The PDK used here is IHP SG13G2 with a modified .lib file: the timing, capacitance and power values were changed, while the .lef, .gds and wire RC files are unchanged. All results below are for the modified .lib, and differ from what the original PDK gives.

===== config.mk =====
export PLATFORM = ihp-sg13g2
export DESIGN_NAME = scroll_msg_gen
export DESIGN_NICKNAME = d
export VERILOG_FILES = /design/src/rtl/scroll_msg_gen.sv
export SDC_FILE = /design/constraint.sdc
export NUM_CORES = 1
export LEC_CHECK = 0
export BUFFER_PORTS_ARGS = -buffer_cell sg13g2_buf_2
export CAP_MARGIN = 20
export CORE_MARGIN = 20
export CORE_UTILIZATION = 35
export CTS_BUF_LIST = sg13g2_buf_8
export DETAILED_ROUTE_END_ITERATION = 10
export HOLD_SLACK_MARGIN = 0.12
export LIB_FILES = /design/modified/sg13g2_stdcell_typ_1p20V_25C.lib
export SYNTH_ARGS = -nofsm -noshare
export SYNTH_HDL_FRONTEND = slang
export SYNTH_SLANG_ARGS = --single-unit
export TNS_END_PERCENT = 50

===== constraint.sdc =====
create_clock -name clk -period 8 [get_ports clk]
set_input_delay 1.6 -clock clk [delete_from_list [all_inputs] [get_ports clk]]
set_output_delay 1.6 -clock clk [all_outputs]
set_load 0.005 [all_outputs]

===== src/rtl/scroll_msg_gen.sv =====
// Scrolling message source for an 8-digit seven-segment multiplexer: buffer, window stepper, glyph decode.
// Optional SCROLL_BLINK_EN: flash all digits (blank/glyph) while pausing after a wrap.
module scroll_msg_gen #(
   parameter int unsigned MSG_LEN     = 16,
   parameter int unsigned TICK_DIV    = 25000000,
   parameter int unsigned PAUSE_STEPS = 4
) (
   input  logic                         clk,
   input  logic                         reset_n,
   input  logic                         wr_en,
   input  logic [$clog2(MSG_LEN)-1:0]   wr_addr,
   input  logic [4:0]                   wr_data,
   input  logic [$clog2(MSG_LEN):0]     len,
   input  logic                         start,
   input  logic                         stop,
   input  logic                         dir,
   output logic                         busy,
   output logic                         wrap_pulse,
   output logic [6:0]                   in7,
   output logic [6:0]                   in6,
   output logic [6:0]                   in5,
   output logic [6:0]                   in4,
   output logic [6:0]                   in3,
   output logic [6:0]                   in2,
   output logic [6:0]                   in1,
   output logic [6:0]                   in0
);

   localparam int unsigned AW     = $clog2(MSG_LEN);
   localparam int unsigned LW     = AW + 1;
   localparam int unsigned PW     = $clog2(MSG_LEN + 8 + 1);
   localparam int unsigned SW     = PW + 1;
   localparam int unsigned TW     = $clog2(TICK_DIV);
   localparam int unsigned CW     = (PAUSE_STEPS > 1) ? $clog2(PAUSE_STEPS) : 1;
   localparam int unsigned DIGITS = 8;
   localparam bit          PAUSE_EN = (PAUSE_STEPS > 0);
`ifdef SCROLL_BLINK_EN
   localparam bit          BLINK_EN = 1'b1;
`else
   localparam bit          BLINK_EN = 1'b0;
`endif

   typedef enum logic [1:0] {ST_IDLE, ST_RUN, ST_PAUSE} state_t;

   state_t          state_q, state_d;
   logic [PW-1:0]   ptr_q, ptr_d;
   logic [TW-1:0]   presc_q, presc_d;
   logic [CW-1:0]   pcnt_q, pcnt_d;
   logic [LW-1:0]   len_q, len_d;
   logic            wrap_q, wrap_d;
   logic            busy_q, busy_d;
   logic            blink_q, blink_d;
   logic [4:0]      mem_q [MSG_LEN];
   logic [6:0]      seg_q [DIGITS];
   logic [6:0]      seg_d [DIGITS];

   logic [LW-1:0]   len_clamp;
   logic [PW-1:0]   v_len;
   logic            tick;

   function automatic logic [6:0] glyph(input logic [4:0] code);
      logic [6:0] g;
      case (code)
         5'h00: g = 7'h40;  5'h01: g = 7'h79;  5'h02: g = 7'h24;  5'h03: g = 7'h30;
         5'h04: g = 7'h19;  5'h05: g = 7'h12;  5'h06: g = 7'h02;  5'h07: g = 7'h78;
         5'h08: g = 7'h00;  5'h09: g = 7'h10;  5'h0A: g = 7'h08;  5'h0B: g = 7'h03;
         5'h0C: g = 7'h46;  5'h0D: g = 7'h21;  5'h0E: g = 7'h06;  5'h0F: g = 7'h0E;
         5'h11: g = 7'h3F;  5'h12: g = 7'h09;  5'h13: g = 7'h47;  5'h14: g = 7'h0C;
         default: g = 7'h7F;
      endcase
      return g;
   endfunction

   assign len_clamp = (len > LW'(MSG_LEN)) ? LW'(MSG_LEN) : len;
   assign v_len     = PW'(len_q) + PW'(8);
   assign tick      = (presc_q == TW'(TICK_DIV - 1));

   // Message buffer; resets to all blanks
   always_ff @(posedge clk or negedge reset_n) begin
      if (!reset_n) begin
         for (int unsigned k = 0; k < MSG_LEN; k++) mem_q[k] <= 5'h10;
      end else if (wr_en) begin
         mem_q[wr_addr] <= wr_data;
      end
   end

   // Control: stop has priority, then (re)start, then normal stepping
   always_comb begin
      state_d = state_q;
      ptr_d   = ptr_q;
      presc_d = presc_q;
      pcnt_d  = pcnt_q;
      len_d   = len_q;
      wrap_d  = 1'b0;
      blink_d = blink_q;
      if (stop) begin
         state_d = ST_IDLE;
         blink_d = 1'b0;
      end else if (start && (len_clamp != '0)) begin
         state_d = ST_RUN;
         ptr_d   = '0;
         presc_d = '0;
         pcnt_d  = '0;
         len_d   = len_clamp;
         blink_d = 1'b0;
      end else begin
         case (state_q)
            ST_RUN: begin
               if (tick) begin
                  presc_d = '0;
                  if (!dir) begin
                     if (ptr_q == PW'(v_len - PW'(1))) begin
                        ptr_d  = '0;
                        wrap_d = 1'b1;
                     end else begin
                        ptr_d = PW'(ptr_q + PW'(1));
                     end
                  end else begin
                     if (ptr_q == '0) begin
                        ptr_d  = PW'(v_len - PW'(1));
                        wrap_d = 1'b1;
                     end else begin
                        ptr_d = PW'(ptr_q - PW'(1));
                     end
                  end
                  if (wrap_d && PAUSE_EN) begin
                     state_d = ST_PAUSE;
                     pcnt_d  = '0;
                     blink_d = 1'b1;
                  end
               end else begin
                  presc_d = TW'(presc_q + TW'(1));
               end
            end
            ST_PAUSE: begin
               if (tick) begin
                  presc_d = '0;
                  blink_d = ~blink_q;
                  if (pcnt_q == CW'(PAUSE_STEPS - 1)) begin
                     state_d = ST_RUN;
                     pcnt_d  = '0;
                     blink_d = 1'b0;
                  end else begin
                     pcnt_d = CW'(pcnt_q + CW'(1));
                  end
               end else begin
                  presc_d = TW'(presc_q + TW'(1));
               end
            end
            default: ;
         endcase
      end
      busy_d = (state_d != ST_IDLE);
   end

   // Window decode: digit i shows stream position (ptr + i) mod V, blank beyond L
   always_comb begin
      logic [SW-1:0] sum;
      logic [PW-1:0] pos;
      for (int unsigned i = 0; i < DIGITS; i++) begin
         sum = SW'(ptr_q) + SW'(i);
         if (sum >= SW'(v_len)) sum = SW'(sum - SW'(v_len));
         pos = PW'(sum);
         if (BLINK_EN && blink_q)          seg_d[i] = 7'h7F;
         else if (pos < PW'(len_q))        seg_d[i] = glyph(mem_q[AW'(pos)]);
         else                              seg_d[i] = 7'h7F;
      end
   end

   always_ff @(posedge clk or negedge reset_n) begin
      if (!reset_n) begin
         state_q <= ST_IDLE;
         ptr_q   <= '0;
         presc_q <= '0;
         pcnt_q  <= '0;
         len_q   <= '0;
         wrap_q  <= 1'b0;
         busy_q  <= 1'b0;
         blink_q <= 1'b0;
         for (int unsigned i = 0; i < DIGITS; i++) seg_q[i] <= 7'h7F;
      end else begin
         state_q <= state_d;
         ptr_q   <= ptr_d;
         presc_q <= presc_d;
         pcnt_q  <= pcnt_d;
         len_q   <= len_d;
         wrap_q  <= wrap_d;
         busy_q  <= busy_d;
         blink_q <= blink_d;
         for (int unsigned i = 0; i < DIGITS; i++) seg_q[i] <= seg_d[i];
      end
   end

   assign busy       = busy_q;
   assign wrap_pulse = wrap_q;
   assign in7 = seg_q[0];
   assign in6 = seg_q[1];
   assign in5 = seg_q[2];
   assign in4 = seg_q[3];
   assign in3 = seg_q[4];
   assign in2 = seg_q[5];
   assign in1 = seg_q[6];
   assign in0 = seg_q[7];

endmodule


===== ihp-sg13g2_excerpts/config.mk =====
# Excerpt of ihp-sg13g2/config.mk
# A value set with ?= is a default, which the design's own settings replace.
export DONT_USE_CELLS += \
sg13g2_lgcp_1 \
sg13g2_sighold \
sg13g2_slgcp_1 \
sg13g2_dfrbp_2
export CORE_MARGIN ?= 17.5
export PLACE_DENSITY ?= 0.65
export MIN_ROUTING_LAYER    ?= Metal2
export MAX_ROUTING_LAYER    ?= Metal5

===== ihp-sg13g2_excerpts/tech.lef =====
# Excerpt of ihp-sg13g2/lef/sg13g2_tech.lef
LAYER Metal1
  TYPE ROUTING ;
  DIRECTION HORIZONTAL ;
  PITCH 0.42 ;
  WIDTH 0.16 ;
END Metal1
LAYER Metal2
  TYPE ROUTING ;
  DIRECTION VERTICAL ;
  PITCH 0.48 ;
  WIDTH 0.20 ;
END Metal2
LAYER Metal3
  TYPE ROUTING ;
  DIRECTION HORIZONTAL ;
  PITCH 0.42 ;
  WIDTH 0.20 ;
END Metal3
LAYER Metal4
  TYPE ROUTING ;
  DIRECTION VERTICAL ;
  PITCH 0.48 ;
  WIDTH 0.20 ;
END Metal4
LAYER Metal5
  TYPE ROUTING ;
  DIRECTION HORIZONTAL ;
  PITCH 0.42 ;
  WIDTH 0.20 ;
END Metal5
# Excerpt of ihp-sg13g2/lef/sg13g2_stdcell.lef
SITE CoreSite
  CLASS CORE ;
  SIZE 0.48 BY 3.78 ;
END CoreSite

===== ihp-sg13g2_excerpts/setRC.tcl =====
# Excerpt of ihp-sg13g2/setRC.tcl
# Resistance in kohm and capacitance in pF, per um of wire. Final timing uses extracted values instead.
set_layer_rc -layer Metal2 -resistance 2.53519E-03 -capacitance 1.69121E-04
set_layer_rc -layer Metal3 -resistance 1.54329E-03 -capacitance 1.82832E-04
set_layer_rc -layer Metal4 -resistance 6.31424E-04 -capacitance 1.66454E-04
set_layer_rc -layer Metal5 -resistance 6.84051E-04 -capacitance 8.57431E-05
set_wire_rc -signal -resistance 2.07259E-03 -capacitance 1.73072E-04
set_wire_rc -clock -resistance 2.48603E-03 -capacitance 1.44812E-04

===== ihp-sg13g2_excerpts/modified/cells.lib =====
/* modified .lib (not the original values) */
/* Excerpt of the modified library that the flow read. It holds, for a selection of cell families,
   the type with the most instances after synthesis of run 1. Some cells of the worst setup path
   after synthesis of run 1 are included. Some of that path's arcs have their delay table, with only
   the index points near the path's slews and loads. Where several tables fit an arc's edges, the
   slowest sets its delay; tables that set no delay on this path are left out. The other tables are
   samples, cut to their first index points. Other cells, attributes and tables are omitted. */
/* /design/modified/sg13g2_stdcell_typ_1p20V_25C.lib (modified) */
library (sg13g2_stdcell_typ_1p20V_25C) {
  delay_model : table_lookup;
  capacitive_load_unit (1,pf);
  leakage_power_unit : "1pW";
  time_unit : "1ns";
  voltage_unit : "1V";
  input_threshold_pct_fall : 50;
  input_threshold_pct_rise : 50;
  nom_voltage : 1.2;
  output_threshold_pct_fall : 50;
  output_threshold_pct_rise : 50;
  slew_lower_threshold_pct_fall : 20;
  slew_lower_threshold_pct_rise : 20;
  slew_upper_threshold_pct_fall : 80;
  slew_upper_threshold_pct_rise : 80;
  power_lut_template (POWER_7x7ds1) {
    variable_1 : input_transition_time;
    variable_2 : total_output_net_capacitance;
  }
  lu_table_template (TIMING_DELAY_7x7ds1) {
    variable_1 : input_net_transition;
    variable_2 : total_output_net_capacitance;
  }
  power_lut_template (passive_POWER_7x1ds1) {
    variable_1 : input_transition_time;
  }
  cell (sg13g2_a21oi_1) {
    area : 9.072;
    cell_leakage_power : 139.662;
    pin (Y) {
      direction : "output";
      function : "!((A1*A2)+B1)";
      max_capacitance : 0.3;
      timing () {
        related_pin : "A1";
        timing_sense : negative_unate;
        timing_type : combinational;
        cell_rise (TIMING_DELAY_7x7ds1) {
          index_1 ("0.0186, 0.0966, 0.174");
          index_2 ("0.001, 0.0234");
          values ( \
            "0.0534776, 0.203721", \
            "0.0828185, 0.240725", \
            "0.0988797, 0.271835" \
          );
        }
      }
    }
    pin (A1) {
      direction : "input";
      capacitance : 0.00352629;
    }
    pin (A2) {
      direction : "input";
      capacitance : 0.0035679;
    }
    pin (B1) {
      direction : "input";
      capacitance : 0.0033676;
    }
  }
  cell (sg13g2_and3_1) {
    area : 12.7008;
    pin (X) {
      direction : "output";
      function : "(A*B*C)";
      max_capacitance : 0.3;
      timing () {
        related_pin : "C";
        timing_sense : positive_unate;
        timing_type : combinational;
        cell_rise (TIMING_DELAY_7x7ds1) {
          index_1 ("0.0186, 0.0966, 0.174");
          index_2 ("0.001, 0.0234");
          values ( \
            "0.113263, 0.196156", \
            "0.1452, 0.228812", \
            "0.168057, 0.253273" \
          );
        }
      }
    }
    pin (A) {
      direction : "input";
      capacitance : 0.00289072;
    }
    pin (B) {
      direction : "input";
      capacitance : 0.00286643;
    }
    pin (C) {
      direction : "input";
      capacitance : 0.00287563;
    }
  }
  cell (sg13g2_and4_1) {
    area : 14.5152;
    cell_leakage_power : 319.009;
    pin (X) {
      direction : "output";
      function : "(A*B*C*D)";
      max_capacitance : 0.3;
    }
    pin (A) {
      direction : "input";
      capacitance : 0.00270154;
    }
    pin (B) {
      direction : "input";
      capacitance : 0.0028452;
    }
    pin (C) {
      direction : "input";
      capacitance : 0.00283996;
    }
    pin (D) {
      direction : "input";
      capacitance : 0.00284903;
    }
  }
  cell (sg13g2_buf_1) {
    area : 7.2576;
    cell_leakage_power : 226.15;
    pin (X) {
      direction : "output";
      function : "A";
      max_capacitance : 0.3;
      timing () {
        related_pin : "A";
        timing_sense : positive_unate;
        timing_type : combinational;
        cell_rise (TIMING_DELAY_7x7ds1) {
          index_1 ("0.0186, 0.0966");
          index_2 ("0.001, 0.0234, 0.039");
          values ( \
            "0.0601381, 0.139531, 0.192258", \
            "0.100399, 0.180566, 0.233379" \
          );
        }
      }
    }
    pin (A) {
      direction : "input";
      capacitance : 0.00224076;
    }
  }
  cell (sg13g2_dfrbpq_1) {
    area : 48.9888;
    cell_leakage_power : 816.826;
    pin (Q) {
      direction : "output";
      function : "IQ";
      max_capacitance : 0.3;
      timing () {
        related_pin : "CLK";
        timing_sense : non_unate;
        timing_type : rising_edge;
        cell_rise (TIMING_DELAY_7x7ds1) {
          index_1 ("0.0186, 0.0966");
          index_2 ("0.001, 0.0234");
          values ( \
            "0.137555, 0.194969", \
            "0.170617, 0.228538" \
          );
        }
      }
    }
    pin (CLK) {
      direction : "input";
      capacitance : 0.00299125;
      internal_power () {
        rise_power (passive_POWER_7x1ds1) {
          index_1 ("0.0186, 0.0966, 0.174");
          values ( \
            "0.00618621, 0.00596988, 0.00598466" \
          );
        }
      }
    }
    pin (D) {
      direction : "input";
      capacitance : 0.00153319;
    }
    pin (RESET_B) {
      direction : "input";
      capacitance : 0.00549359;
    }
    ff (IQ,IQN) {
      clear : "RESET_B'";
      clocked_on : "CLK";
      next_state : "D";
    }
  }
  cell (sg13g2_inv_1) {
    area : 5.4432;
    cell_leakage_power : 122.226;
    pin (Y) {
      direction : "output";
      function : "!(A)";
      max_capacitance : 0.3;
      timing () {
        related_pin : "A";
        timing_sense : negative_unate;
        timing_type : combinational;
        cell_rise (TIMING_DELAY_7x7ds1) {
          index_1 ("0.0186, 0.0966");
          index_2 ("0.001, 0.0234");
          values ( \
            "0.0228268, 0.0942356", \
            "0.0442151, 0.141391" \
          );
        }
      }
    }
    pin (A) {
      direction : "input";
      capacitance : 0.0030395;
    }
  }
  cell (sg13g2_mux2_1) {
    area : 18.144;
    cell_leakage_power : 381.825;
    pin (X) {
      direction : "output";
      function : "(!S*A0)+(S*A1)";
      max_capacitance : 0.3;
      timing () {
        related_pin : "A0";
        timing_sense : positive_unate;
        timing_type : combinational;
        cell_rise (TIMING_DELAY_7x7ds1) {
          index_1 ("0.0186, 0.0966");
          index_2 ("0.001, 0.0234, 0.039");
          values ( \
            "0.0762072, 0.144328, 0.187146", \
            "0.110464, 0.178905, 0.221816" \
          );
        }
      }
      internal_power () {
        related_pin : "S";
        rise_power (POWER_7x7ds1) {
          index_1 ("0.0186, 0.0966");
          index_2 ("0.001, 0.0234");
          values ( \
            "0.00717065, 0.00747132", \
            "0.00709849, 0.00738392" \
          );
        }
      }
    }
    pin (A0) {
      direction : "input";
      capacitance : 0.00264152;
    }
    pin (A1) {
      direction : "input";
      capacitance : 0.00274038;
    }
    pin (S) {
      direction : "input";
      capacitance : 0.00479779;
    }
  }
  cell (sg13g2_nand2_1) {
    area : 7.2576;
    cell_leakage_power : 129.181;
    pin (Y) {
      direction : "output";
      function : "!(A*B)";
      max_capacitance : 0.3;
    }
    pin (A) {
      direction : "input";
      capacitance : 0.00268391;
    }
    pin (B) {
      direction : "input";
      capacitance : 0.00276965;
    }
  }
  cell (sg13g2_nand3_1) {
    area : 9.072;
    pin (Y) {
      direction : "output";
      function : "!(A*B*C)";
      max_capacitance : 0.3;
      timing () {
        related_pin : "C";
        timing_sense : negative_unate;
        timing_type : combinational;
        cell_fall (TIMING_DELAY_7x7ds1) {
          index_1 ("0.0186, 0.0966");
          index_2 ("0.001, 0.0234");
          values ( \
            "0.0628662, 0.211764", \
            "0.0911822, 0.246139" \
          );
        }
      }
    }
    pin (A) {
      direction : "input";
      capacitance : 0.00267819;
    }
    pin (B) {
      direction : "input";
      capacitance : 0.00279883;
    }
    pin (C) {
      direction : "input";
      capacitance : 0.00277063;
    }
  }
  cell (sg13g2_nor2_1) {
    area : 7.2576;
    cell_leakage_power : 100.337;
    pin (Y) {
      direction : "output";
      function : "!(A+B)";
      max_capacitance : 0.3;
      timing () {
        related_pin : "B";
        timing_sense : negative_unate;
        timing_type : combinational;
        cell_rise (TIMING_DELAY_7x7ds1) {
          index_1 ("0.0186, 0.0966");
          index_2 ("0.001, 0.0234");
          values ( \
            "0.0439502, 0.208176", \
            "0.0723147, 0.251953" \
          );
        }
      }
    }
    pin (A) {
      direction : "input";
      capacitance : 0.00307109;
    }
    pin (B) {
      direction : "input";
      capacitance : 0.00294825;
    }
  }
  cell (sg13g2_o21ai_1) {
    area : 9.072;
    cell_leakage_power : 297.604;
    pin (Y) {
      direction : "output";
      function : "!((A1+A2)*B1)";
      max_capacitance : 0.3;
      timing () {
        related_pin : "A2";
        timing_sense : negative_unate;
        timing_type : combinational;
        cell_fall (TIMING_DELAY_7x7ds1) {
          index_1 ("0.0186, 0.0966");
          index_2 ("0.001, 0.0234");
          values ( \
            "0.0432546, 0.14704", \
            "0.0688222, 0.185615" \
          );
        }
      }
      internal_power () {
        related_pin : "B1";
        rise_power (POWER_7x7ds1) {
          index_1 ("0.0186, 0.0966");
          index_2 ("0.001, 0.0234");
          values ( \
            "0.0014327, 0.00186716", \
            "0.00130295, 0.00166749" \
          );
        }
      }
    }
    pin (A1) {
      direction : "input";
      capacitance : 0.00360756;
    }
    pin (A2) {
      direction : "input";
      capacitance : 0.00357444;
    }
    pin (B1) {
      direction : "input";
      capacitance : 0.0034343;
    }
  }
  cell (sg13g2_or2_1) {
    area : 9.072;
    cell_leakage_power : 150.512;
    pin (X) {
      direction : "output";
      function : "(A+B)";
      max_capacitance : 0.3;
    }
    pin (A) {
      direction : "input";
      capacitance : 0.00286375;
    }
    pin (B) {
      direction : "input";
      capacitance : 0.00266466;
    }
  }
  cell (sg13g2_or4_1) {
    area : 14.5152;
    pin (X) {
      direction : "output";
      function : "(A+B+C+D)";
      max_capacitance : 0.3;
      timing () {
        related_pin : "D";
        timing_sense : positive_unate;
        timing_type : combinational;
        cell_rise (TIMING_DELAY_7x7ds1) {
          index_1 ("0.0186, 0.0966");
          index_2 ("0.001, 0.0234");
          values ( \
            "0.0448314, 0.0966326", \
            "0.0737454, 0.12627" \
          );
        }
      }
    }
    pin (A) {
      direction : "input";
      capacitance : 0.00300191;
    }
    pin (B) {
      direction : "input";
      capacitance : 0.00289669;
    }
    pin (C) {
      direction : "input";
      capacitance : 0.00285869;
    }
    pin (D) {
      direction : "input";
      capacitance : 0.00276346;
    }
  }
  cell (sg13g2_xnor2_1) {
    area : 14.5152;
    cell_leakage_power : 348.633;
    pin (Y) {
      direction : "output";
      function : "!(A^B)";
      max_capacitance : 0.3;
    }
    pin (A) {
      direction : "input";
      capacitance : 0.00449743;
    }
    pin (B) {
      direction : "input";
      capacitance : 0.00407065;
    }
  }
  cell (sg13g2_xor2_1) {
    area : 14.5152;
    pin (X) {
      direction : "output";
      function : "(A^B)";
      max_capacitance : 0.3;
      timing () {
        related_pin : "B";
        timing_sense : positive_unate;
        timing_type : combinational;
        when : "!A";
        cell_fall (TIMING_DELAY_7x7ds1) {
          index_1 ("0.0966, 0.174, 0.3294");
          index_2 ("0.001, 0.0234, 0.039");
          values ( \
            "0.117787, 0.183261, 0.220527", \
            "0.140105, 0.207226, 0.244939", \
            "0.171745, 0.242143, 0.279927" \
          );
        }
      }
    }
    pin (A) {
      direction : "input";
      capacitance : 0.00459622;
    }
    pin (B) {
      direction : "input";
      capacitance : 0.00410849;
    }
  }
}

(results with the modified .lib)
=== Use of the excerpt's cells after synthesis of run 1 ===
{| class="wikitable"
|+ Cells by type
! library cell !! number !! total area (um2)
|-
| nand2_1 || 279 || 2024.9
|-
| nor2_1 || 255 || 1850.7
|-
| buf_1 || 246 || 1785.4
|-
| o21ai_1 || 236 || 2141.0
|-
| dfrbpq_1 || 177 || 8671.0
|-
| a21oi_1 || 161 || 1460.6
|-
| mux2_1 || 130 || 2358.7
|-
| inv_1 || 114 || 620.5
|-
| nand3_1 || 96 || 870.9
|-
| xnor2_1 || 51 || 740.3
|-
| and4_1 || 49 || 711.2
|-
| or2_1 || 39 || 353.8
|-
| and3_1 || 24 || 304.8
|-
| xor2_1 || 14 || 203.2
|-
| or4_1 || 13 || 188.7
|-
| other types (25) || 1151 || 16854.3
|-
| total || 3035 || 41140.0
|}

=== Worst setup path after synthesis of run 1, arc by arc ===
No wires, ideal clock.

* Path kind: input -> register
* Input arrival: 1.6000 ns

{| class="wikitable"
|+ Arc by arc
! library cell !! arc !! edges !! input slew (ns) !! load (pF) !! arc delay (ns)
|-
| buf_1 || A -> X || rise -> rise || 0.0000 || 0.0140 || 0.0965
|-
| or4_1 || D -> X || rise -> rise || 0.0798 || 0.0038 || 0.0740
|-
| o21ai_1 || A2 -> Y || rise -> fall || 0.0224 || 0.0022 || 0.0502
|-
| buf_1 || A -> X || fall -> fall || 0.0350 || 0.0090 || 0.0959
|-
| a21oi_1 || A1 -> Y || fall -> rise || 0.0460 || 0.0122 || 0.1405
|-
| and2_1 || B -> X || rise -> rise || 0.1557 || 0.0023 || 0.1341
|-
| buf_1 || A -> X || rise -> rise || 0.0298 || 0.0136 || 0.1108
|-
| and4_1 || D -> X || rise -> rise || 0.0789 || 0.0099 || 0.2138
|-
| and3_1 || C -> X || rise -> rise || 0.0723 || 0.0023 || 0.1400
|-
| buf_1 || A -> X || rise -> rise || 0.0334 || 0.0107 || 0.1023
|-
| nand3_1 || C -> Y || rise -> fall || 0.0651 || 0.0055 || 0.1106
|-
| nor2_1 || B -> Y || fall -> rise || 0.0904 || 0.0128 || 0.1637
|-
| nand4_1 || D -> Y || rise -> fall || 0.1614 || 0.0040 || 0.1638
|-
| xor2_1 || B -> X || fall -> fall || 0.0989 || 0.0029 || 0.1239
|-
| nor2_1 || B -> Y || fall -> rise || 0.0550 || 0.0015 || 0.0612
|}

* Data arrival time: 3.3812 ns
* Data required time: 7.8883 ns
* Path slack: 4.5071 ns

(results with the modified .lib)
==> impl_metrics.py, run 1 <==
metrics = {
    "cts": {
        "clk_pin_slew_ns": 0.04,
        "cts_buffers": 49,
        "cts_root_buffer": "buf_8",
        "cts_setup_buffers": 0,
        "cts.sinks": 177,
        "ctsResizeCount": 0,
        "clock_latency_ns": 0.43,
        "h-tree-depth": 5,
        "cts_tree": "built",
        "ctsHoldBuffers": 0,
        "cts_max_path_buffers": 3,
    },
    "power_and_ir_drop": {
        "leakagePower_nw": 7780,
        "p_total_mw": 3.07,
        "p_per_area_nw_per_um2": 75.2,
        "peakVddDrop_uv": 4100,
    },
    "die": {
        "die_h_um": 383,
        "dieArea_um2": 147000,
        "rows": 89,
        "initial_core_util_pct": 35.7,
        "die_w_um": 383,
        "num_tap_cells": 0,
        "io_pins": 78,
        "coreArea_um2": 115000,
    },
    "detailed_routing": {
        "drt_iter0_drc": 1972,
        "avgViaCountPerCell": 7.70,
        "drtPass1Iterations": 5,
        "final_antenna_net_count": 0,
        "route.vias.total": 23700,
        "drc": 0,
        "avgRoutedWirePerCell_um": 35.5,
        "routed_wl_mm": 109,
    },
    "sta": {
        "finalHoldViolCount": 0,
        "fin_worst_skew_ns": 0.0249,
        "max_freq_mhz": 185,
        "setup_tns_ns": 0,
        "drv_slew": 0,
        "period_share_pct": 67.5,
        "rsz0062_at_grt": "no",
        "worstMarginPinSlew_ns": 1.06,
        "max_slew_margin_pct": 57.8,
        "finalSetupViolations": 0,
        "drv_fanout": 1,
        "fin_crit_ns": 5.40,
    },
    "finish": {
        "syn2layout_area_growth_pct": -0.838,
        "finish.utilization_pct": 35.4,
        "design_area_um2": 40800,
        "num_antenna_cells": 0,
        "final_nets": 3082,
        "drive_gt1_share_pct": 5.56,
    },
    "global_route": {
        "antenna_found_initial": 0,
        "grt_pass1_wl_mm": 163,
        "track_usage_pct": 9.38,
        "grt_overflow": 0,
        "grt_max_degree": 17,
        "grt_pass1_vias": 22200,
    },
    "yosys": {
        "syn_avg_cell_area_um2": 13.6,
        "ys_seq_elements": 177,
        "synth_cells": 3035,
        "synth.distinct_cells": 40,
        "syn-num-nets": 3055,
        "ys_seq_area_share_pct": 21.1,
        "yosys_warnings": 1,
        "syn-cell-area_um2": 41100,
    },
    "place": {
        "port_buffers": 77,
        "dp_hpwl_mm": 86.6,
        "gp_congestion": 0.555,
        "dpl_cell_area_um2": 39600,
    },
    "worst_hold_path": {
        "hold-path-cell-count": 1,
        "whs_endpoint": "presc_q[10]$_DFFE_PN0P_",
        "hold_class": "reg -> reg",
        "worstHoldStart": "presc_q[10]$_DFFE_PN0P_",
    },
    "setup_path": {
        "critical_path_class": "reg -> reg",
        "slowest_stage": "nand4_1",
        "worstSetupStartpointType": "flip-flop",
        "cp_max_fo": 8,
        "crit_path_max_incr_delay_ns": 0.51,
        "cp_num_buf_inv": 10,
        "cp-end-kind": "flip-flop",
        "rr_worst_depth": 23,
        "crit_family": "buffers and inverters",
        "reg2reg_to": "in1[4]$_DFF_PN1_",
        "worst_path_most_repeated_cell": "buf_1",
        "r2r_start": "len_q[0]$_DFFE_PN0P_",
        "path_cells": "buf_1, buf_1, nor2b_2, buf_1, nand3_1, nand3_1, a21o_1, a21oi_2, mux2_1, buf_1, buf_1, buf_1, buf_1, buf_1, buf_1, and4_1, nor4_1, nor2_1, nand4_1, buf_1, nor3_1, nor4_1, a21oi_1",
        "cp.required_ns": 8.30,
        "cp.arrival_ns": 5.70,
        "reg2reg_slack_ns": 2.60,
        "cp.depth": 23,
    },
    "run": {
        "drv_cap": 0,
    },
    "run_status": {
        "status": "finished, violations left",
        "violations": "fanout limit",
    },
}
-- cells in the mapped netlist --
cell type | instances | area (um^2)
nor3_2 | 3 | 49.0
a21o_1 | 44 | 559
o21ai_1 | 236 | 2140
dfrbpq_1 | 177 | 8670
nor2_2 | 8 | 87.1
and4_1 | 49 | 711
and3_1 | 24 | 305
buf_2 | 146 | 1320
or3_1 | 13 | 165
mux4_1 | 125 | 4760
nand3_1 | 96 | 871
xnor2_1 | 51 | 740
mux2_1 | 130 | 2360
a21oi_2 | 5 | 72.6
inv_2 | 6 | 43.5
inv_1 | 114 | 621
or2_2 | 1 | 10.9
nand2_1 | 279 | 2020
nor3_1 | 59 | 535
nor2b_1 | 21 | 191
buf_1 | 246 | 1790
nor4_1 | 87 | 947
nand2b_1 | 89 | 807
or4_1 | 13 | 189
nor4_2 | 15 | 327
a21o_2 | 1 | 14.5
nand3b_1 | 32 | 406
and2_1 | 46 | 417
xor2_1 | 14 | 203
nor2b_2 | 3 | 38.1
a21oi_1 | 161 | 1460
nand4_1 | 94 | 1020
or2_1 | 39 | 354
a221oi_1 | 101 | 1470
buf_16 | 3 | 136
a22oi_1 | 135 | 1460
nand2_2 | 3 | 32.7
buf_8 | 40 | 943
nor2_1 | 255 | 1850
buf_4 | 71 | 1030
-- worst max path at each step --
stage	to	start
floorplan	presc_q[14]$_DFFE_PN0P_	len[4]
global placement	in1[4]$_DFF_PN1_	len_q[0]$_DFFE_PN0P_
detailed placement	in1[4]$_DFF_PN1_	len_q[0]$_DFFE_PN0P_
CTS	in1[4]$_DFF_PN1_	len_q[0]$_DFFE_PN0P_
global route	in1[0]$_DFF_PN1_	len_q[0]$_DFFE_PN0P_
finish	in1[4]$_DFF_PN1_	len_q[0]$_DFFE_PN0P_
-- area by class of cell --
class / count / area, um^2
Sequential cell: 177 / 8670
Multi-Input combinational cell: 2232 / 26600
Clock inverter: 15 / 81.6
Inverter: 120 / 664
Timing Repair Buffer: 482 / 3640
Fill cell: 7598 / 74300
Clock buffer: 49 / 1160
-- registers in the layout (all words and copies together), names as in the netlist --
signal / flops
mem_q: 80
presc_q: 25
in0: 7
in1: 7
in2: 7
in3: 7
in4: 7
in5: 7
in6: 7
in7: 7
len_q: 5
ptr_q: 5
pcnt_q: 2
state_q: 2
busy: 1
wrap_pulse: 1
-- routing by layer --
metal	routed length [um]	vias up	GRT usage [%]	part of all wire [%]
Metal1	-	11200	-	-
Metal5	300	-	0.0184	0.27
Metal4	8140	41	0.601	7.5
Metal3	50400	1172	15.6	46
Metal2	50300	11300	21.9	46
-- cells in the final DEF (no fill, tap or decap), types with 77 or more instances in the layout --
master,count
mux2_1,130
inv_1,129
mux4_1,125
nand3_1,96
a21oi_1,161
a22oi_1,135
nand4_1,94
a221oi_1,101
nor4_1,87
nand2b_1,89
buf_1,405
o21ai_1,236
nand2_1,279
nor2_1,255
dfrbpq_1,177
buf_2,77
-- power by group --
group / switching (mW) / internal (mW)
registers: 0.120 / 0.829
logic: 0.977 / 0.504
clock network: 0.289 / 0.341
total: 1.39 / 1.67
-- through the flow --
| step | cells | hold WS [ns] | worst slack [ns] |
|---|---|---|---|
| 6_report | 3075 | 0.290 | 2.60 |
| 5_1_grt | 3075 | 0.311 | 2.27 |
| 4_1_cts | 3075 | 0.294 | 2.79 |
| 3_5_place_dp | 3011 | 0.284 | 2.83 |
| 3_3_place_gp | 3011 | 0.282 | 3.02 |
| 2_1_floorplan | 3035 | 0.261 | 4.51 |
-- logic make-up (layout without fill, tap and decap cells) --
| logic type | Yosys count | in the layout | synth area share (%) |
|---|---|---|---|
| AO/OA/AOI/OAI | 683 | 683 | 17.4 |
| XOR/XNOR | 65 | 65 | 2.29 |
| buffers and inverters | 626 | 666 | 14.3 |
| flip-flops | 177 | 177 | 21.1 |
| multiplexers | 255 | 255 | 17.3 |
| AND/OR/NAND/NOR | 1229 | 1229 | 27.6 |
(Power assumes the default switching activity.)
==> run 2, diff against run 1 <==
- ABC_AREA: not set -> 1
- clock period: 8 -> 4.45 ns (I/O delays scaled with it)
(results with the modified .lib)
==> run 2 against run 1 <==
Net effect:
- the run still ends with fanout limit unresolved
- wire length down 7.4%
- die area down 10%
- worst hold slack worse by 0.016 ns
- critical path depth up 1
- fmax up 37%
- clock skew up 0.016 ns
- clock power up 77%
- highest routed layer unchanged
- power up 82%
- non-clock buffer count down 148
- final cell count up 9.4%
- critical endpoint is now in0[1]$_DFF_PN1_
- design area down 13%
==> impl_metrics.py, run 2 <==
metrics = {
    "run": {
        "drv_cap": 0,
    },
    "sta": {
        "max_freq_mhz": 253,
        "finalHoldViolCount": 0,
        "rsz0062_at_grt": "no",
        "max_slew_margin_pct": 74.2,
        "drv_fanout": 1,
        "fin_worst_skew_ns": 0.0410,
        "fin_crit_ns": 3.95,
        "layout_setup_ws_ns": 0.502,
        "finalSetupViolations": 0,
        "worstMarginPinSlew_ns": 0.646,
        "setup_tns_ns": 0,
        "drv_slew": 0,
        "period_share_pct": 88.7,
        "hold_slack_ns": 0.274,
    },
    "setup_path": {
        "critical_path_class": "reg -> reg",
        "worstSetupStartpointType": "flip-flop",
        "cp-end-kind": "flip-flop",
        "cp.arrival_ns": 4.28,
        "cp.required_ns": 4.78,
        "cp_max_fo": 8,
        "reg2reg_slack_ns": 0.50,
    },
    "detailed_routing": {
        "metal2_length_mm": 42.8,
        "route.vias.total": 22100,
        "avgViaCountPerCell": 6.58,
        "drt_iter0_drc": 1900,
        "avgRoutedWirePerCell_um": 30.0,
        "drtPass1Iterations": 5,
        "routed_wl_mm": 101,
        "final_antenna_net_count": 0,
        "wl_metal3_mm": 46.1,
        "dr_wl_metal4_mm": 11.5,
        "drc": 0,
    },
    "finish": {
        "mostFrequentLayoutCell": "nand2_1",
        "final_nets": 3371,
        "drive_gt1_share_pct": 10.7,
        "mostFrequentLayoutCells": "nand2_1 (977), nand3_1 (637), inv_1 (313), o21ai_1 (262), buf_1 (244)",
        "num_antenna_cells": 0,
        "syn2layout_area_growth_pct": -2.46,
        "reg_top3": "mem_q (80), presc_q (25)",
        "top_register": "mem_q",
        "largest_reg_flops": 80,
    },
    "cts": {
        "cts_max_path_buffers": 3,
        "cts.sinks": 177,
        "ctsResizeCount": 0,
        "clock_latency_ns": 0.44,
        "cts_tree": "built",
        "clk_pin_slew_ns": 0.04,
        "cts_root_buffer": "buf_8",
        "cts_buffers": 49,
        "h-tree-depth": 5,
        "ctsHoldBuffers": 0,
        "cts_setup_buffers": 0,
    },
    "die": {
        "rows": 84,
        "die_w_um": 363,
        "num_tap_cells": 0,
        "initial_core_util_pct": 35.6,
        "coreArea_um2": 102000,
        "io_pins": 78,
        "dieArea_um2": 132000,
        "die_h_um": 363,
    },
    "global_route": {
        "track_usage_pct": 9.85,
        "grt_max_degree": 17,
        "grt_pass1_wl_mm": 150,
        "grt_overflow": 0,
        "grt_pass1_vias": 20600,
        "antenna_found_initial": 0,
    },
    "yosys": {
        "ys_seq_elements": 177,
        "syn-cell-area_um2": 36500,
        "ys_seq_area_share_pct": 23.8,
        "syn-num-nets": 3292,
        "synthFlopType": "dfrbpq_1",
        "yosys-top-cells-area": "dfrbpq_1 (24%), nand2_1 (19%), nand3_1 (16%)",
        "yosysTopAreaCell": "dfrbpq_1",
        "synth_top_area_share_pct": 23.8,
        "synth.distinct_cells": 40,
        "synth_cells": 3272,
        "yosys-top-cells-count": "nand2_1 (977), nand3_1 (637), inv_1 (298)",
        "yosys_warnings": 1,
        "synth.most_common_cell": "nand2_1",
        "syn_avg_cell_area_um2": 11.2,
    },
    "place": {
        "dp_hpwl_mm": 79.1,
        "port_buffers": 77,
        "gp_congestion": 0.619,
        "detailedPlace.worstSlack_ns": 0.603,
    },
    "run_status": {
        "violations": "fanout limit",
        "status": "finished, violations left",
    },
    "power_and_ir_drop": {
        "p_per_area_nw_per_um2": 157,
        "leakagePower_nw": 6940,
        "peakVddDrop_uv": 8990,
    },
    "worst_hold_path": {
        "hold_class": "reg -> reg",
    },
}
==> run 2: cells by family (layout without fill, tap and decap cells) <==
kind of cell    count (synthesis)  after routing  synth area share (%)
compound gates                386            386                  9.86
xor+xnor                       39             39                  1.55
simple gates                 2001           2001                  45.7
buf+inv                       668            760                  19.1
mux                             1              1                0.0497
flops                         177            177                  23.8
==> run 2: stage by stage <==
| step | area (um^2) | total power [mW] | instances | utilization, % |
|---|---|---|---|---|
| finish | 35600 | 5.59 | 3364 | 34.8 |
| global route | 35600 | 6.06 | 3364 | 34.8 |
| CTS | 35600 | 5.56 | 3364 | 34.8 |
| detailed placement | 34400 | 4.40 | 3300 | 33.6 |
| global placement | 34400 | 4.40 | 3300 | 33.6 |
| floorplan | 36500 | 3.67 | 3272 | - |
==> run 2: cell type report <==
type / count / area (um^2)
clock buffers: 49 / 1160
fillers: 7127 / 66800
clock inverters: 15 / 81.6
repair buffers: 334 / 2590
multi-input cells: 2427 / 20900
inverters: 362 / 2250
flip-flops and latches: 177 / 8670
==> run 2: critical path, stage by stage, from the launching register on <==
cell and delay [ns]:
dfrbpq_1 0.21, buf_1 0.26, xor2_1 0.43, nor2_2 0.15
a21oi_1 0.15, nand2_2 0.08, nand3_1 0.07, nand2_2 0.07
nand2_2 0.07, nand3_1 0.28, nand2_2 0.14, buf_1 0.22
buf_1 0.27, buf_1 0.25, nand3_1 0.14, nand3_1 0.08
nand3_1 0.08, nand3_1 0.08, nand2_2 0.09, buf_1 0.19
inv_2 0.10, nand4_1 0.20, nor2b_2 0.11, nor2_1 0.08
nor2_2 0.06
==> run 2: layer usage <==
layer / GRT usage (%) / share of wire (%) / up-vias
Metal1: - / - / 10700
Metal2: 22.2 / 42 / 10100
Metal3: 16.3 / 46 / 1271
Metal4: 1.50 / 11 / 61
Metal5: 0.0439 / 0.61 / -
==> run 2: path summary, 6_finish.rpt <==
kind                                  startpoint                      to  cells past startpoint
max reg2reg                 ptr_q[1]$_DFFE_PN0P_        in0[1]$_DFF_PN1_                     24
min reg2reg                mem_q[19]$_DFFE_PN1P_   mem_q[19]$_DFFE_PN1P_                      2
max                         ptr_q[1]$_DFFE_PN0P_        in0[1]$_DFF_PN1_                     24
min in group asynchronous                reset_n  presc_q[1]$_DFFE_PN0P_                      1
max in group asynchronous                reset_n   mem_q[27]$_DFFE_PN0P_                      5
min                        mem_q[19]$_DFFE_PN1P_   mem_q[19]$_DFFE_PN1P_                      2
==> run 2: power breakdown <==
group          switching [mW]  total, mW  internal (mW)
clock network           0.514       1.13          0.613
logic                    2.00       2.71          0.710
registers               0.255       1.75           1.50
==> run 3, diff against run 2 <==
- CORE_UTILIZATION: 35 -> 51
- HOLD_SLACK_MARGIN: 0.12 -> 0.03
- PLACE_DENSITY: not set -> 0.7
(results with the modified .lib)
==> run 3 against run 2 <==
Net effect:
- first-iteration DRC count increased by 5.0%
- register-to-register slack worse by 0.13 ns
- the flow still finishes with violations (fanout limit)
- fmax is 3.1% lower
- global-route usage up 3.0 points
- non-clock buffer count up 6
- clock-buffer cell count unchanged
- largest power group unchanged
- critical path depth up 3
- clock skew shrank 0.0064 ns
- design area hardly changed
==> impl_metrics.py, run 3 (synthesized netlist as in run 2, its figures left out) <==
metrics = {
    "run_status": {
        "status": "finished, violations left",
        "violations": "fanout limit",
    },
    "sta": {
        "period_share_pct": 91.6,
        "fin_worst_skew_ns": 0.0345,
        "drv_fanout": 1,
        "fin_crit_ns": 4.07,
        "max_freq_mhz": 245,
        "hold_slack_ns": 0.278,
        "finalHoldViolCount": 0,
        "finalSetupViolations": 0,
        "setup_tns_ns": 0,
        "rsz0062_at_grt": "no",
        "max_slew_margin_pct": 73.2,
        "drv_slew": 0,
        "worstMarginPinSlew_ns": 0.672,
    },
    "die": {
        "rows": 70,
        "die_h_um": 308,
        "io_pins": 78,
        "die_w_um": 308,
        "initial_core_util_pct": 51.6,
        "dieArea_um2": 94600,
        "coreArea_um2": 70700,
        "num_tap_cells": 0,
    },
    "place": {
        "dp_hpwl_mm": 76.3,
        "port_buffers": 77,
        "placed_cells": 3306,
        "gp_congestion": 0.541,
    },
    "global_route": {
        "track_usage_pct": 12.9,
        "grt_pass1_vias": 20500,
        "grt_pass1_wl_mm": 143,
        "antenna_found_initial": 0,
        "grt_max_degree": 17,
        "grt_overflow": 0,
    },
    "cts": {
        "cts_tree": "built",
        "ctsHoldBuffers": 0,
        "cts_buffers": 49,
        "cts_setup_buffers": 0,
        "cts.sinks": 177,
        "ctsResizeCount": 0,
        "clock_latency_ns": 0.43,
        "clk_pin_slew_ns": 0.04,
        "cts_max_path_buffers": 3,
        "h-tree-depth": 5,
        "cts_root_buffer": "buf_8",
    },
    "setup_path": {
        "critical_path_class": "reg -> reg",
        "reg2reg_slack_ns": 0.38,
        "cp.required_ns": 4.77,
        "worstSetupStartpointType": "flip-flop",
        "cp-end-kind": "flip-flop",
        "cp_max_fo": 8,
        "crit_path_max_incr_delay_ns": 0.31,
        "slowest_stage": "buf_1",
        "cp.arrival_ns": 4.40,
        "worst_path_most_repeated_cell": "nand2_2",
    },
    "detailed_routing": {
        "routed_wl_mm": 94.0,
        "drt_iter0_drc": 1995,
        "avgRoutedWirePerCell_um": 27.9,
        "route.vias.total": 22400,
        "avgViaCountPerCell": 6.65,
        "drc": 0,
        "drtPass1Iterations": 5,
        "final_antenna_net_count": 0,
    },
    "power_and_ir_drop": {
        "leakagePower_nw": 3790,
        "p_per_area_nw_per_um2": 155,
        "p_total_mw": 5.53,
        "peakVddDrop_uv": 5860,
    },
    "finish": {
        "drive_gt1_share_pct": 10.5,
        "largest_reg_flops": 80,
        "stdcell_count": 3370,
        "num_antenna_cells": 0,
        "finish.utilization_pct": 50.4,
        "top_register": "mem_q",
        "syn2layout_area_growth_pct": -2.38,
        "final_nets": 3377,
        "fill_cells": 4448,
        "reg_top3": "mem_q (80), presc_q (25)",
        "mostFrequentLayoutCells": "nand2_1 (977), nand3_1 (637), inv_1 (313), o21ai_1 (262), buf_1 (256)",
        "mostFrequentLayoutCell": "nand2_1",
    },
    "worst_hold_path": {
        "hold_class": "reg -> reg",
    },
    "run": {
        "drv_cap": 0,
    },
}
run 3: layout make-up:
cell class | count | area [um^2] | share of cell area, %
repair buffers | 340 | 2620 | 7.35
clock buffers | 49 | 1160 | 3.24
flip-flops and latches | 177 | 8670 | 24.3
clock inverters | 15 | 81.6 | 0.229
multi-input cells | 2427 | 20900 | 58.5
inverters | 362 | 2250 | 6.31
run 3: critical path: cells and delay by family, from the launching register on:
kind                   cells  cell delay (ns)
AND/OR/NAND/NOR           17             2.00
buffers and inverters      8             1.50
flip-flops                 1             0.27
XOR/XNOR                   1             0.14
AO/OA/AOI/OAI              1             0.09
run 3: path summary, 6_finish.rpt:
| path | start | end | depth (start not counted) |
|---|---|---|---|
| worst max-delay path | ptr_q[2]$_DFFE_PN0P_ | in0[1]$_DFF_PN1_ | 27 |
| worst max register to register | ptr_q[2]$_DFFE_PN0P_ | in0[1]$_DFF_PN1_ | 27 |
| worst min register to register | mem_q[49]$_DFFE_PN1P_ | mem_q[49]$_DFFE_PN1P_ | 2 |
| max in group asynchronous | reset_n | mem_q[7]$_DFFE_PN0P_ | 4 |
| min in group asynchronous | reset_n | in1[0]$_DFF_PN1_ | 1 |
| worst min-delay path | mem_q[49]$_DFFE_PN1P_ | mem_q[49]$_DFFE_PN1P_ | 2 |
run 3: through the flow:
step | area, um^2 | setup WS [ns]
after global routing | 35600 | 0.0469
after floorplan | 36500 | 1.81
final | 35600 | 0.375
after detailed placement | 34400 | 0.520
after CTS | 35600 | 0.491
after global placement | 34400 | 0.668
run 3: report_power, final:
| group | total (mW) | switching (mW) | internal, mW |
|---|---|---|---|
| Sequential | 1.73 | 0.231 | 1.50 |
| Combinational | 2.66 | 1.95 | 0.711 |
| Clock | 1.15 | 0.532 | 0.613 |
| Total | 5.53 | 2.71 | 2.82 |
run 3: layer usage:
layer | routed length, um | track usage [%] | share of wire (%) | up-vias
Metal5 | 880 | 0.163 | 0.94 | -
Metal4 | 9300 | 0.878 | 9.9 | 84
Metal3 | 43400 | 21.5 | 46 | 1459
Metal2 | 40500 | 29.8 | 43 | 10100
Metal1 | - | - | - | 10700
